===== src/rtl/line_segment_sequencer_pkg.sv =====
// line_draw_pkg: widths shared with the drawer, segment record and sequencer states
package line_draw_pkg;
    localparam int COL_W = 10;
    localparam int ROW_W = 9;
    localparam int COLOR_W = 8;
    typedef struct packed {
        logic [COL_W-1:0]   x0;
        logic [ROW_W-1:0]   y0;
        logic [COL_W-1:0]   x1;
        logic [ROW_W-1:0]   y1;
        logic [COLOR_W-1:0] color;
    } segment_t;
    typedef enum logic [1:0] {IDLE, LAUNCH, BUSY} state_t;
endpackage


===== src/rtl/line_segment_sequencer_fifo.sv =====
// segment_fifo: show-ahead synchronous FIFO of segment records with full/empty flags
module segment_fifo
    import line_draw_pkg::*;
#(
    parameter type T     = segment_t,
    parameter int  DEPTH = 4
) (
    input  logic clk,
    input  logic resetN,
    input  logic push,
    input  logic pop,
    input  T     din,
    output T     head,
    output logic full,
    output logic empty
);
    localparam int AW = $clog2(DEPTH);
    T mem [DEPTH];
    logic [AW:0] wr_ptr, rd_ptr;
    assign empty = wr_ptr == rd_ptr;
    assign full  = wr_ptr == {~rd_ptr[AW], rd_ptr[AW-1:0]};
    assign head  = mem[rd_ptr[AW-1:0]];
    // storage write; contents are don't-care after reset so no reset here
    always_ff @(posedge clk)
        if (push && !full) mem[wr_ptr[AW-1:0]] <= din;
    // pointers carry an extra wrap bit so full and empty are distinguishable
    always_ff @(posedge clk)
        if (!resetN) begin
            wr_ptr <= '0;
            rd_ptr <= '0;
        end else begin
            if (push && !full) wr_ptr <= wr_ptr + 1'b1;
            if (pop && !empty) rd_ptr <= rd_ptr + 1'b1;
        end
endmodule


===== src/rtl/line_segment_sequencer.sv =====
// line_segment_sequencer: queues segments, launches the line drawer, arbitrates the frame-buffer write port
module line_segment_sequencer
    import line_draw_pkg::*;
#(
    parameter int COL_BITS   = COL_W,
    parameter int ROW_BITS   = ROW_W,
    parameter int COLOR_BITS = COLOR_W,
    parameter int FIFO_DEPTH = 4
) (
    input  logic                  clk,
    input  logic                  resetN,
    input  logic                  segValid,
    output logic                  segReady,
    input  logic [COL_BITS-1:0]   segX0,
    input  logic [ROW_BITS-1:0]   segY0,
    input  logic [COL_BITS-1:0]   segX1,
    input  logic [ROW_BITS-1:0]   segY1,
    input  logic [COLOR_BITS-1:0] segColor,
    output logic                  lineStart,
    output logic [COL_BITS-1:0]   lineX0,
    output logic [ROW_BITS-1:0]   lineY0,
    output logic [COL_BITS-1:0]   lineX1,
    output logic [ROW_BITS-1:0]   lineY1,
    input  logic                  lineRunning,
    input  logic [COL_BITS-1:0]   lineX,
    input  logic [ROW_BITS-1:0]   lineY,
    input  logic                  lineReqWr,
    output logic                  lineGrantWr,
    input  logic                  plotReq,
    input  logic [COL_BITS-1:0]   plotX,
    input  logic [ROW_BITS-1:0]   plotY,
    input  logic [COLOR_BITS-1:0] plotColor,
    output logic                  plotGrant,
    input  logic                  fbReady,
    output logic                  fbWe,
    output logic [COL_BITS-1:0]   fbX,
    output logic [ROW_BITS-1:0]   fbY,
    output logic [COLOR_BITS-1:0] fbColor,
    output logic                  idle
);
    typedef struct packed {
        logic [COL_BITS-1:0]   x0;
        logic [ROW_BITS-1:0]   y0;
        logic [COL_BITS-1:0]   x1;
        logic [ROW_BITS-1:0]   y1;
        logic [COLOR_BITS-1:0] color;
    } seg_t;

    seg_t   seg_in, head;
    logic   full, empty, pop, last_plot;
    state_t state;

    assign seg_in   = '{x0: segX0, y0: segY0, x1: segX1, y1: segY1, color: segColor};
    assign segReady = !full;
    assign pop      = state == BUSY && !lineRunning;
    assign idle     = empty && state == IDLE && !lineRunning;
    assign lineX0   = head.x0;
    assign lineY0   = head.y0;
    assign lineX1   = head.x1;
    assign lineY1   = head.y1;

    segment_fifo #(.T(seg_t), .DEPTH(FIFO_DEPTH)) u_fifo (
        .clk   (clk),
        .resetN(resetN),
        .push  (segValid),
        .pop   (pop),
        .din   (seg_in),
        .head  (head),
        .full  (full),
        .empty (empty)
    );

    // launch sequencing: start pulse only once the drawer is idle, pop after it drops running
    always_ff @(posedge clk)
        if (!resetN) begin
            state     <= IDLE;
            lineStart <= 1'b0;
        end else begin
            lineStart <= state == IDLE && !empty && !lineRunning;
            state     <= state == IDLE   ? (!empty && !lineRunning ? LAUNCH : IDLE) :
                         state == LAUNCH ? BUSY :
                         lineRunning     ? BUSY : IDLE;
        end

    // round-robin: on contention the side not granted most recently wins
    assign lineGrantWr = fbReady && lineReqWr && (!plotReq || last_plot);
    assign plotGrant   = fbReady && plotReq && (!lineReqWr || !last_plot);
    assign fbWe        = lineGrantWr || plotGrant;
    assign fbX         = lineGrantWr ? lineX : plotGrant ? plotX : '0;
    assign fbY         = lineGrantWr ? lineY : plotGrant ? plotY : '0;
    assign fbColor     = lineGrantWr ? head.color : plotGrant ? plotColor : '0;

    // remember the last winner; reset marks plot so the line wins first contention
    always_ff @(posedge clk)
        if (!resetN) last_plot <= 1'b1;
        else if (lineGrantWr) last_plot <= 1'b0;
        else if (plotGrant) last_plot <= 1'b1;
endmodule


===== config.mk =====
export PLATFORM = ihp-sg13g2
export DESIGN_NAME = line_segment_sequencer
export DESIGN_NICKNAME = d
export VERILOG_FILES = /design/src/rtl/line_segment_sequencer_pkg.sv /design/src/rtl/line_segment_sequencer_fifo.sv /design/src/rtl/line_segment_sequencer.sv
export SDC_FILE = /design/constraint.sdc
export NUM_CORES = 1
export LEC_CHECK = 0
export ABC_AREA = 1
export BUFFER_PORTS_ARGS = -buffer_cell sg13g2_buf_2
export CORE_UTILIZATION = 52
export CTS_CLUSTER_DIAMETER = 120
export CTS_CLUSTER_SIZE = 6
export DETAILED_ROUTE_END_ITERATION = 12
export PLACE_DENSITY = 0.79
export SLEW_MARGIN = 0
export SYNTH_ARGS = -nofsm -noshare
export SYNTH_HDL_FRONTEND = slang
export SYNTH_SLANG_ARGS = --single-unit
export TNS_END_PERCENT = 1

===== constraint.sdc =====
create_clock -name clk -period 1.05 [get_ports clk]
set_input_delay 0.105 -clock clk [delete_from_list [all_inputs] [get_ports clk]]
set_output_delay 0.105 -clock clk [all_outputs]
set_load 0.02 [all_outputs]

## Word level (Yosys, flattened, before mapping)

Memories as Yosys holds them, arrays and structs flattened. A register that Yosys moved wholly into a read port is not among the register bits.
Index checks and enable logic that the tools add are counted.

- Register bits: 10
- Input port bits: 99
- Output and inout bits: 71
- Word-level logic and storage cells: 52
- Memory bits (writable): 184
- Memories kept: 1

Memory list:

| memory | words | width | read ports | clocked after Yosys merged registers in | wr ports | line | RTL |
|---|---|---|---|---|---|---|---|
| u_fifo.mem | 4 | 46 | 1 | 1 | 1 | line_segment_sequencer_fifo.sv:18 | `T mem [DEPTH];` |

- Multiplexer cells: 16
- Equality and inequality tests: 4
- Bitwise gates (word level): 1
- Add/sub/neg operators: 2
- Reduce and logical (&&, ||, !) cells: 23

Operator list:

| kind | count |
|---|---|
| $mux W10 | 2 |
| $mux W9 | 2 |
| $mux W8 | 2 |
| $logic_and A1 B1 Y1 | 12 |
| $mux W2 | 5 |
| $add A3 B1 Y3 const B | 2 |
| $eq A3 B3 Y1 | 2 |
| $logic_not A1 Y1 | 6 |
| $mux W1 | 5 |
| $logic_or A1 B1 Y1 | 3 |
| $eq A2 B1 Y1 const B | 1 |
| $eq A2 B2 Y1 const B | 1 |
| $logic_not A2 Y1 | 1 |
| $reduce_bool A2 Y1 | 1 |
| $not A1 Y1 | 1 |

## Logic depth before layout (Yosys ltp)

Gate-level depths: netlist of the first run.

- Word-level depth: 6
- Depth in mapped cells: 10
- Gate-level depth less buffers: 7

## By module

From an unflattened synthesis of the first run, not the netlist that was laid out.

- Cells, all modules: 1188
- Area total of the unflattened synthesis: 18507.0 µm²

By module, submodules not included:

| module | times used | cells each | sequential area each (µm²) | area an instance (µm²) |
|---|---|---|---|---|
| segment_fifo | 1 | 1072 | 9405.8 | 17287.7 |
| line_segment_sequencer | 1 | 116 | 147.0 | 1219.3 |

## Least setup slack after synthesis of the first run

Ideal clock, no wire load.

- Path type: register to register
- Start: reg u_fifo.wr_ptr[1]
- End: mem u_fifo.mem[3][1] (netlist name)
- Cell stages (with the launch flop): 11
- Setup time: 128 ps
- Slack: -42 ps
- Clock period less this slack: 1092 ps
- Arrival: 964 ps
- Buffers on the path: 4
- Required time: 922 ps
- Cells stage by stage: dfrbpq_1 -> buf_8 -> xnor2_1 -> nand3_1 -> buf_2 -> nand2_2 -> nor2_2 -> buf_8 -> buf_16 -> nand2_2 -> o21ai_1

- Longest elaborated chain between the ends: 5

Ends and longest elaborated chain:

| what | line | RTL |
|---|---|---|
| from (decl) | line_segment_sequencer_fifo.sv:19 | `logic [AW:0] wr_ptr, rd_ptr;` |
| from (signal assigned) | line_segment_sequencer_fifo.sv:32 | `if (push && !full) wr_ptr <= wr_ptr + 1'b1;` |
| $eq A3 B3 Y1 | line_segment_sequencer_fifo.sv:21 | `assign full = wr_ptr == {~rd_ptr[AW], rd_ptr[AW-1:0]};` |
| $logic_not A1 Y1 | n/a |  |
| named net segReady | line_segment_sequencer.sv:13 | `output logic segReady,` |
| $logic_and A1 B1 Y1 | line_segment_sequencer_fifo.sv:25 | `if (push && !full) mem[wr_ptr[AW-1:0]] <= din;` |
| $mux W1 | line_segment_sequencer_fifo.sv:25 |  |
| $mux W1 (implied by the code) | line_segment_sequencer_fifo.sv:25 |  |
| to (decl) | line_segment_sequencer_fifo.sv:18 |  |

The timed path passes the listed nets, and every way through them passes these cells.

==> flow_metrics.env, run 1 <==
export IMPL_rows=49
export IMPL_synth_comb_area_leader="simple AND/OR/NAND/NOR gates"
export IMPL_diodes=0
export IMPL_core_mm2=0.0347
export IMPL_finalClockSkew_ns=0.00477
export IMPL_power_share_combinational=0.149
export IMPL_ys_types=24
export IMPL_cp_top_family="buffers and inverters"
export IMPL_swShare=0.207
export IMPL_clkPwrFrac=0.276
export IMPL_critPathBufInv=5
export IMPL_period_share=1.33
export IMPL_nWellTaps=0
export IMPL_synth_compound_area_frac=0.139
export IMPL_hold_violations=0
export IMPL_cp_end_kind="output port"
export IMPL_maxSlewViolCount=0
export IMPL_final_setup_viol_count=249
export IMPL_final_nets=1864
export IMPL_violations="max-fanout violations, negative setup slack"
export IMPL_track_usage=0.108
export IMPL_slowest_stage="dfrbpq_2"
export IMPL_dr_pass1_iters=5
export IMPL_clk_transition_reported_paths_ns=0.03
export IMPL_cts_tree="built"
export IMPL_synth_simple_gate_area_frac=0.225
export IMPL_placed_cell_area_mm2=0.0222
export IMPL_ys_seq_area_frac=0.523
export IMPL_synth_top_area_share=0.523
export IMPL_grt_pass1_wl_um=62700
export IMPL_synthTopCellsByArea="dfrbpq_1 52%, nand2_1 14%, o21ai_1 6.7%, a21oi_1 4.9%, nand3_1 4.7%"
export IMPL_drtIter0Drc=469
export IMPL_fmax_ghz=0.716
export IMPL_vdd_ir_drop_max_uv=35800
export IMPL_max_cap_violations=0
export IMPL_crit_required_ns=0.94
export IMPL_cts_sinks=196
export IMPL_vias=9378
export IMPL_drv_fanout=1
export IMPL_drt_wl_total_um=41000
export IMPL_overflow=0
export IMPL_crit_path_start_kind="flop"
export IMPL_min_path_type="primary input to flop"
export IMPL_maxSlewHeadroom=0.888
export IMPL_power_switching_w=0.00512
export IMPL_cts_root_buf="buf_8"
export IMPL_leakage_nw=805
export IMPL_yosys_warnings=1
export IMPL_power_density_mw_per_mm2=982
export IMPL_viasPerCell=5.31
export IMPL_routedWlPerCell_um=23.2
export IMPL_fill_cells=1532
export IMPL_routabilityCongestion=0.500
export IMPL_layout_setup_ws_ns=-0.347
export IMPL_cp_arrival_ns=1.29
export IMPL_rrSetupSlack_ns=-0.16
export IMPL_worst_slew_pin_slew_ns=0.281
export IMPL_crit_fanout=8
export IMPL_synth_cells=1217
export IMPL_intPower_w=0.0196
export IMPL_synth_top_area_cell="dfrbpq_1"
export IMPL_min_period_ns=1.40
export IMPL_outcome="finished with violations"
export IMPL_die_h_um=223
export IMPL_syn2layout_area_growth_pct=36.9
export IMPL_seqPwrFrac=0.576
export IMPL_ys_ff_latch=196
export IMPL_insertion_delay_ns=0.38
export IMPL_crit_chain="inv_2 -> buf_8 -> buf_8 -> buf_2 -> nand2_1 -> a22oi_1 -> buf_2"
export IMPL_start_util=0.530
export IMPL_grt_pass1_vias=9477
export IMPL_avgSynthCellArea_um2=15.1
export IMPL_drive_gt1_frac=0.247
export IMPL_grt_max_degree=17
export IMPL_cts_max_path_buffers=3
export IMPL_antenna_left=0
export IMPL_synth_xor_xnor_area_share=0.00632
export IMPL_port_buffers=169
export IMPL_drc=0
export IMPL_critical_path_class="flop to output port"
export IMPL_dieArea_mm2=0.0497
export IMPL_dpl_hpwl_um=30700
export IMPL_rsz0062_at_grt="true"
export IMPL_fin_util=0.725
export IMPL_post_route_cell_area_mm2=0.0251
export IMPL_cts_max_level=5
export IMPL_synthMuxAreaShare=0
export IMPL_antenna_found_initial=0
export IMPL_die_w_um=223
export IMPL_synth_area_mm2=0.0184
export IMPL_boundaryPins=170
export IMPL_cpPeakStageDelay_ns=0.22
export IMPL_cts_inserted_buffers=49
per-layer routing:
metal | wire length, um | part of all wire | up-vias | track usage
Metal5 | 1 | 0.000024 | - | 0
Metal4 | 1450 | 0.035 | 2 | 0.00195
Metal3 | 16000 | 0.39 | 218 | 0.157
Metal2 | 23500 | 0.57 | 4177 | 0.286
Metal1 | - | - | 4981 | -
tightest hold or removal path, stage by stage:
cell and delay [ns]:
buf_2 0.06, a21oi_2 0.07, inv_2 0.08, nand2_1 0.08
cells by family after synthesis:
family,after synthesis
and+or+nand+nor,518
AOI/OAI and AO/OA,273
buffers and inverters,221
DFF,196
xor gates and xnor gates,8
other,1
registers in the layout, summed over array words and instances, names as in the netlist, named ones only:
signal / flops
u_fifo.rd_ptr: 3
u_fifo.mem: 184
last_plot: 1
u_fifo.wr_ptr: 3
lineStart: 1
state: 2
stage by stage:
stage                     hold slack (ns)  setup TNS, ns  setup WS, ns  total power, W  cells
final                              0.0662         -34.03        -0.347          0.0247   1767
after global routing               0.0510         -58.65        -0.445          0.0256   1767
after CTS                          0.0265         -33.75        -0.370          0.0247   1767
after detailed placement            0.281         -12.62        -0.142          0.0176   1664
after global placement              0.276          -6.24        -0.126          0.0174   1664
after floorplan                     0.198          -1.69       -0.0417          0.0162   1412
repair_timing:
| action | 4_1_cts | 5_1_grt |
|---|---|---|
| setup buffers | 1 | 0 |
| setup endpoints to repair | 254 | 256 |
| hold buffers | 49 | 0 |
| pin swaps | 15 | 9 |
| hold endpoints to repair | 187 | 0 |
| gates resized for setup | 80 | 48 |
power by group through the flow:
stage | clock [W] | sequential [W] | combinational [W]
floorplan | 0 | 0.0139 | 0.00230
global placement | 0 | 0.0142 | 0.00320
detailed placement | 0 | 0.0142 | 0.00335
CTS | 0.00687 | 0.0142 | 0.00358
global route | 0.00716 | 0.0144 | 0.00408
finish | 0.00681 | 0.0142 | 0.00367
Yosys cell counts (all sizes together):
master and n:
nand2 403, dfrbpq 196, o21ai 135, inv 129
a21oi 100, nand3 95, buf 92, a22oi 38
nor2 7, nor3 7, xnor2 5, xor2 3
nand4 2, nor2b 2, nand2b 1, nand3b 1
tiehi 1
placed cells by master (no fill, tap or decap), types with 2 or more instances in the layout:
master | netlist | final
o21ai_1 | 135 | 135
xnor2_1 | 5 | 5
nor2_1 | 5 | 5
a21oi_1 | 100 | 95
xor2_1 | 3 | 3
buf_16 | 4 | 18
buf_2 | 4 | 199
nor3_1 | 6 | 6
inv_1 | 129 | 129
nand3_1 | 95 | 95
buf_8 | 20 | 93
buf_1 | 49 | 58
buf_4 | 15 | 26
tiehi | 1 | 196
nand2_1 | 361 | 320
dlygate4sd3_1 | 0 | 49
nor2_2 | 2 | 2
inv_2 | 0 | 4
dfrbpq_2 | 0 | 5
dfrbpq_1 | 196 | 191
a21oi_2 | 0 | 5
nand4_1 | 2 | 2
nand2_2 | 42 | 83
a22oi_1 | 38 | 38
area by class of cell:
type	instances	area (um^2)	share of cell area
repair buffers	394	4910	0.195
multi-input cells	799	6970	0.277
flip-flops and latches	196	9610	0.382
clock buffers	49	1500	0.0598
tie cells	196	1420	0.0566
inverters	129	709	0.0282
clock inverters	4	21.8	0.000866
worst paths after layout:
| path | start | to | cells after the start |
|---|---|---|---|
| setup reg to reg | u_fifo.rd_ptr[0] | u_fifo.mem[0][33] | 7 |
| hold / removal | lineReqWr | last_plot | 4 |
| hold reg to reg | u_fifo.mem[0][22] | u_fifo.mem[0][22] | 2 |
| setup / recovery | flop | lineY1[6] | 7 |
Power figures use the tool's default switching activity.
==> run 2: changes to the inputs <==
- ABC_AREA: 1 -> not set
- CORE_UTILIZATION: 52 -> 51
- PLACE_DENSITY: 0.79 -> 0.78
==> run 2 against run 1 <==
  * Count of clock-buffer cells in the layout stayed put
  * Sequential cell count stayed put
  * Hold slack worse by 0.034 ns
  * Sequential power is 8% lower
  * Cell count is 38% lower
  * The run still ends with max-fanout violations, negative setup slack unresolved
  * Clock skew is 0.0054 ns higher
  * Register-to-register slack hardly changed
==> flow_metrics.env, run 2 <==
export IMPL_antenna_left=0
export IMPL_final_setup_viol_count=248
export IMPL_crit_fanout=8
export IMPL_post_route_cell_area_mm2=0.0227
export IMPL_finalClockSkew_ns=0.0102
export IMPL_antenna_found_initial=0
export IMPL_die_w_um=215
export IMPL_cts_root_buf="buf_8"
export IMPL_synth_common_cells="196 x dfrbpq_1, 179 x mux2_1, 46 x mux4_1, 33 x inv_1, 27 x a22oi_1"
export IMPL_rsz0062_at_grt="true"
export IMPL_grt_pass1_wl_um=45200
export IMPL_ys_seq_area_frac=0.579
export IMPL_die_h_um=215
export IMPL_ys_ff_latch=196
export IMPL_rr_endpoint="u_fifo.mem[2][14]"
export IMPL_crit_required_ns=0.94
export IMPL_drive_gt1_frac=0.282
export IMPL_cpPeakStageDelay_ns=0.24
export IMPL_crit_chain="buf_8 -> mux4_1 -> a22oi_1 -> inv_1 -> buf_2"
export IMPL_critical_path_class="flop to output port"
export IMPL_layout_setup_ws_ns=-0.247
export IMPL_port_buffers=169
export IMPL_core_mm2=0.0320
export IMPL_syn2layout_area_growth_pct=37.2
export IMPL_power_switching_w=0.00381
export IMPL_clkPwrFrac=0.301
export IMPL_dieArea_mm2=0.0463
export IMPL_cts_tree="built"
export IMPL_start_util=0.518
export IMPL_fin_cells=1092
export IMPL_power_share_combinational=0.119
export IMPL_post_place_ws_ns=-0.124
export IMPL_cts_sinks=196
export IMPL_crit_path_start_kind="flop"
export IMPL_boundaryPins=170
export IMPL_grt_max_degree=17
export IMPL_period_share=1.24
export IMPL_rows=47
export IMPL_rrSetupSlack_ns=-0.15
export IMPL_outcome="finished with violations"
export IMPL_r2r_cells=7
export IMPL_largest_reg_flops=184
export IMPL_cts_inserted_buffers=49
export IMPL_fmax_ghz=0.771
export IMPL_synth_cells=577
export IMPL_maxSlewHeadroom=0.910
export IMPL_r2r_start="u_fifo.rd_ptr[2]"
export IMPL_leakage_nw=799
export IMPL_drt_wl_total_um=30100
export IMPL_synthTopCellsByArea="dfrbpq_1 58%, mux2_1 20%, mux4_1 11%, buf_8 2.1%, buf_16 1.9%"
export IMPL_placed_cell_area_mm2=0.0199
export IMPL_maxSlewViolCount=0
export IMPL_max_cap_violations=0
export IMPL_synth_most_common_cell="dfrbpq_1"
export IMPL_swShare=0.170
export IMPL_yosys_warnings=1
export IMPL_mostFrequentLayoutCell="tiehi"
export IMPL_ys_types=30
export IMPL_vdd_ir_drop_max_uv=13200
export IMPL_routedWlPerCell_um=27.6
export IMPL_drv_fanout=1
export IMPL_synth_top_area_share=0.579
export IMPL_track_usage=0.0846
export IMPL_clk_transition_reported_paths_ns=0.03
export IMPL_ys_flop_type="dfrbpq_1"
export IMPL_min_path_type="primary input to flop"
export IMPL_intPower_w=0.0186
export IMPL_nWellTaps=0
export IMPL_vias=5875
export IMPL_hold_depth=4
export IMPL_viasPerCell=5.38
export IMPL_dpl_cell_count=987
export IMPL_min_period_ns=1.30
export IMPL_violations="max-fanout violations, negative setup slack"
export IMPL_hold_violations=0
export IMPL_final_nets=1189
export IMPL_seqPwrFrac=0.580
export IMPL_worst_slew_pin_slew_ns=0.226
export IMPL_diodes=0
export IMPL_holdPathEnd="last_plot"
export IMPL_drc=0
export IMPL_final_cell_mix="196 x tiehi, 194 x dfrbpq_1, 179 x mux2_1, 178 x buf_2, 72 x buf_8"
export IMPL_insertion_delay_ns=0.37
export IMPL_dpl_hpwl_um=22100
export IMPL_worstHoldStart="fbReady"
export IMPL_drtIter0Drc=218
export IMPL_power_density_mw_per_mm2=988
export IMPL_synth_top_area_cell="dfrbpq_1"
export IMPL_cts_max_path_buffers=3
export IMPL_avgSynthCellArea_um2=28.7
export IMPL_cts_max_level=5
export IMPL_slowest_stage="mux4_1"
export IMPL_synth_area_mm2=0.0166
export IMPL_cp_arrival_ns=1.19
export IMPL_routabilityCongestion=0.490
export IMPL_overflow=0
export IMPL_fin_util=0.711
export IMPL_grt_pass1_vias=6541
export IMPL_cp_end_kind="output port"
export IMPL_dr_pass1_iters=4
[run 2: worst max-delay path, delay by kind of cell (launching register included)]
family	cells	cell delay [ns]
AOI/OAI and AO/OA	1	0.10
buffers and inverters	3	0.27
DFF	1	0.20
muxes	1	0.24
[run 2: logic make-up (layout without fill, tap and decap cells)]
kind of cell              count (synthesis)  after routing  share of synthesized area
muxes                                   231            231                      0.309
AOI/OAI and AO/OA                        42             42                     0.0259
DFF                                     196            196                      0.579
xor gates and xnor gates                  5              5                    0.00438
other                                     1            196                   0.000438
and+or+nand+nor                          29             29                     0.0190
buffers and inverters                    73            393                     0.0620
[run 2: power groups by stage]
| stage | Clock [W] | Combinational (W) | Sequential, W |
|---|---|---|---|
| 4_1_cts | 0.00685 | 0.00265 | 0.0130 |
| 3_5_place_dp | 0 | 0.00246 | 0.0131 |
| 2_1_floorplan | 0 | 0.00181 | 0.0128 |
| 5_1_grt | 0.00719 | 0.00289 | 0.0132 |
| 6_report | 0.00676 | 0.00268 | 0.0130 |
| 3_3_place_gp | 0 | 0.00240 | 0.0131 |
[run 2: worst max path at each step]
stage,to,slack [ns],cells past startpoint
finish,fbColor[4],-0.25,5
global route,lineX1[7],-0.33,5
CTS,lineX1[1],-0.28,5
detailed placement,u_fifo.mem[2][41],-0.12,6
global placement,u_fifo.mem[2][41],-0.11,6
floorplan,u_fifo.mem[2][10],-0.13,8
[run 2: timing repair]
| action | in CTS | in global routing |
|---|---|---|
| endpoints found under the hold margin | 190 | 0 |
| setup buffers | 2 | 1 |
| setup endpoints to repair | 248 | 256 |
| pin swaps | 5 | 14 |
| gates resized for setup | 41 | 18 |
| hold buffers | 49 | 0 |
[run 2: per-layer routing]
layer | routed length, um | up-vias | share of wire | GRT usage
Metal1 | - | 3182 | - | -
Metal2 | 16100 | 2628 | 0.53 | 0.204
Metal3 | 13700 | 65 | 0.46 | 0.140
Metal4 | 318 | 0 | 0.011 | 0.000571
Metal5 | 0 | - | 0 | 0
[run 2: metrics by stage]
step	total power [W]	hold WS (ns)	TNS, ns
4_1_cts	0.0225	0.0151	-23.77
3_5_place_dp	0.0156	0.294	-13.00
3_3_place_gp	0.0155	0.290	-12.44
2_1_floorplan	0.0147	0.190	-17.10
5_1_grt	0.0232	0.0547	-47.05
6_report	0.0225	0.0326	-29.88
[run 2: layout make-up]
cell class	instances	area [um^2]
tie	196	1420
timing repair buffer	307	4020
clock inverter	4	21.8
sequential	196	9610
multi-input combinational	307	5970
fill	1276	9240
inverter	33	183
clock buffer	49	1500
==> run 3: changes to the inputs <==
- BUFFER_PORTS_ARGS: -buffer_cell sg13g2_buf_2 -> not set
- CORE_UTILIZATION: 51 -> 56
- DONT_BUFFER_PORTS: not set -> 1
==> run 3 against run 2 <==
  * Die area down 7.5%
  * Sequential share of layout area increased by 3.0 points
  * The run still ends with max-fanout violations, negative setup slack unresolved
  * Non-clock buffer count down 174
  * Hold slack better by 0.24 ns
  * Clock power about the same
  * Clock skew up 0.00051 ns
==> flow_metrics.env, run 3 (synthesis gave the netlist of run 2 again) <==
export IMPL_cts_max_path_buffers=3
export IMPL_crit_path_start_kind="flop"
export IMPL_maxSlewViolCount=0
export IMPL_largest_reg_flops=184
export IMPL_routed_wl_metal4_um=605
export IMPL_period_share=1.22
export IMPL_nWellTaps=0
export IMPL_insertion_delay_ns=0.38
export IMPL_cp_arrival_ns=1.17
export IMPL_power_density_mw_per_mm2=1040
export IMPL_min_path_type="primary input to flop"
export IMPL_cts_root_buf="buf_8"
export IMPL_die_w_um=207
export IMPL_cts_inserted_buffers=49
export IMPL_final_cell_mix="196 x tiehi, 191 x dfrbpq_1, 179 x mux2_1, 65 x buf_8, 50 x dlygate4sd3_1"
export IMPL_crit_chain="buf_8 -> buf_1 -> mux4_1 -> a22oi_1 -> inv_2"
export IMPL_routedWlPerCell_um=33.2
export IMPL_leakage_nw=705
export IMPL_grt_max_degree=17
export IMPL_slowest_stage="mux4_1"
export IMPL_start_util=0.569
export IMPL_mostFrequentLayoutCell="tiehi"
export IMPL_drtIter0Drc=234
export IMPL_cp_end_kind="output port"
export IMPL_finalClockSkew_ns=0.0107
export IMPL_die_h_um=207
export IMPL_dpl_hpwl_um=22300
export IMPL_dieArea_mm2=0.0429
export IMPL_dr_pass1_iters=4
export IMPL_cts_max_level=5
export IMPL_outcome="finished with violations"
export IMPL_cts_sinks=196
export IMPL_cpPeakStageDelay_ns=0.25
export IMPL_overflow=0
export IMPL_final_nets=1015
export IMPL_rrSetupSlack_ns=-0.19
export IMPL_min_period_ns=1.28
export IMPL_viasPerCell=5.98
export IMPL_maxSlewHeadroom=0.912
export IMPL_cp_top_family="buffers and inverters"
export IMPL_fill_cells=1079
export IMPL_crit_required_ns=0.94
export IMPL_hold_violations=0
export IMPL_syn2layout_area_growth_pct=28.2
export IMPL_critPathBufInv=3
export IMPL_diodes=0
export IMPL_clk_transition_reported_paths_ns=0.03
export IMPL_whs_ns=0.275
export IMPL_routabilityCongestion=0.543
export IMPL_drt_metal2_wl_um=16700
export IMPL_crit_fanout=5
export IMPL_max_cap_violations=0
export IMPL_drive_gt1_frac=0.180
export IMPL_drt_wl_total_um=30500
export IMPL_violations="max-fanout violations, negative setup slack"
export IMPL_rows=45
export IMPL_layout_setup_ws_ns=-0.229
export IMPL_highest_layer="Metal4"
export IMPL_vias=5486
export IMPL_port_buffers=0
export IMPL_boundaryPins=170
export IMPL_final_setup_viol_count=257
export IMPL_rsz0062_at_grt="true"
export IMPL_track_usage=0.0941
export IMPL_p_total_w=0.0222
export IMPL_metal3_length_um=13100
export IMPL_fmax_ghz=0.782
export IMPL_cts_tree="built"
export IMPL_drv_fanout=1
export IMPL_grt_pass1_vias=6010
export IMPL_worst_slew_pin_slew_ns=0.221
export IMPL_critical_path_class="flop to output port"
export IMPL_antenna_left=0
export IMPL_antenna_found_initial=0
export IMPL_vdd_ir_drop_max_uv=11200
export IMPL_drc=0
export IMPL_core_mm2=0.0291
export IMPL_grt_pass1_wl_um=46100
## run 3: cell count changes in the layout (fill, tap and decap cells not counted), sizes merged
cell and change:
dlygate4sd3 +1, buf -175
## run 3: metrics by stage
step | setup slack, ns | cells | util | area [um^2] | TNS [ns]
global placement | -0.160 | 809 | 0.634 | 18500 | -18.83
global route | -0.287 | 918 | 0.729 | 21200 | -47.46
detailed placement | -0.185 | 809 | 0.634 | 18500 | -23.48
floorplan | -0.134 | 772 | - | 18000 | -17.10
finish | -0.229 | 918 | 0.729 | 21200 | -33.41
CTS | -0.256 | 915 | 0.725 | 21100 | -35.79
## run 3: worst paths after layout
check | end | start | depth (start not counted)
hold / removal | u_fifo.mem[3][18] | segX1[1] | 2
hold reg to reg | u_fifo.mem[2][25] | u_fifo.mem[2][25] | 1
setup reg to reg | u_fifo.mem[1][23] | u_fifo.rd_ptr[2] | 8
setup / recovery | fbColor[2] | flop | 5
## run 3: worst reg2reg max path, delay by kind of cell (launching register included)
kind                      cells  stage delay (ns)
buffers and inverters         4             0.40
and+or+nand+nor               2             0.27
DFF                           1             0.19
muxes                         1             0.16
xor gates and xnor gates      1             0.11
## run 3: cell type report
class	instances	area, um^2	area share
Sequential cell	196	9610	0.452
Multi-Input combinational cell	307	5970	0.281
Timing Repair Buffer	133	2480	0.117
Clock buffer	49	1500	0.0708
Tie cell	196	1420	0.0670
Inverter	33	229	0.0108
Clock inverter	4	21.8	0.00103
## run 3: timing repair
action	4_1_cts	5_1_grt
hold buffers	50	0
setup endpoints to repair	257	261
resized for setup	70	6
pin swaps	27	10
setup buffers	3	3
hold endpoints to repair	193	0
## run 3: power by group
| group | internal [W] | switching [W] |
|---|---|---|
| Combinational | 0.00144 | 0.000922 |
| Clock | 0.00453 | 0.00223 |
| Sequential | 0.0124 | 0.000649 |
| Total | 0.0184 | 0.00380 |
## run 3: routing by layer
| layer | vias to the layer above | track usage |
|---|---|---|
| Metal2 | 2548 | 0.239 |
| Metal3 | 111 | 0.145 |
| Metal1 | 2827 | - |
| Metal5 | - | 0 |
| Metal4 | 0 | 0.00239 |
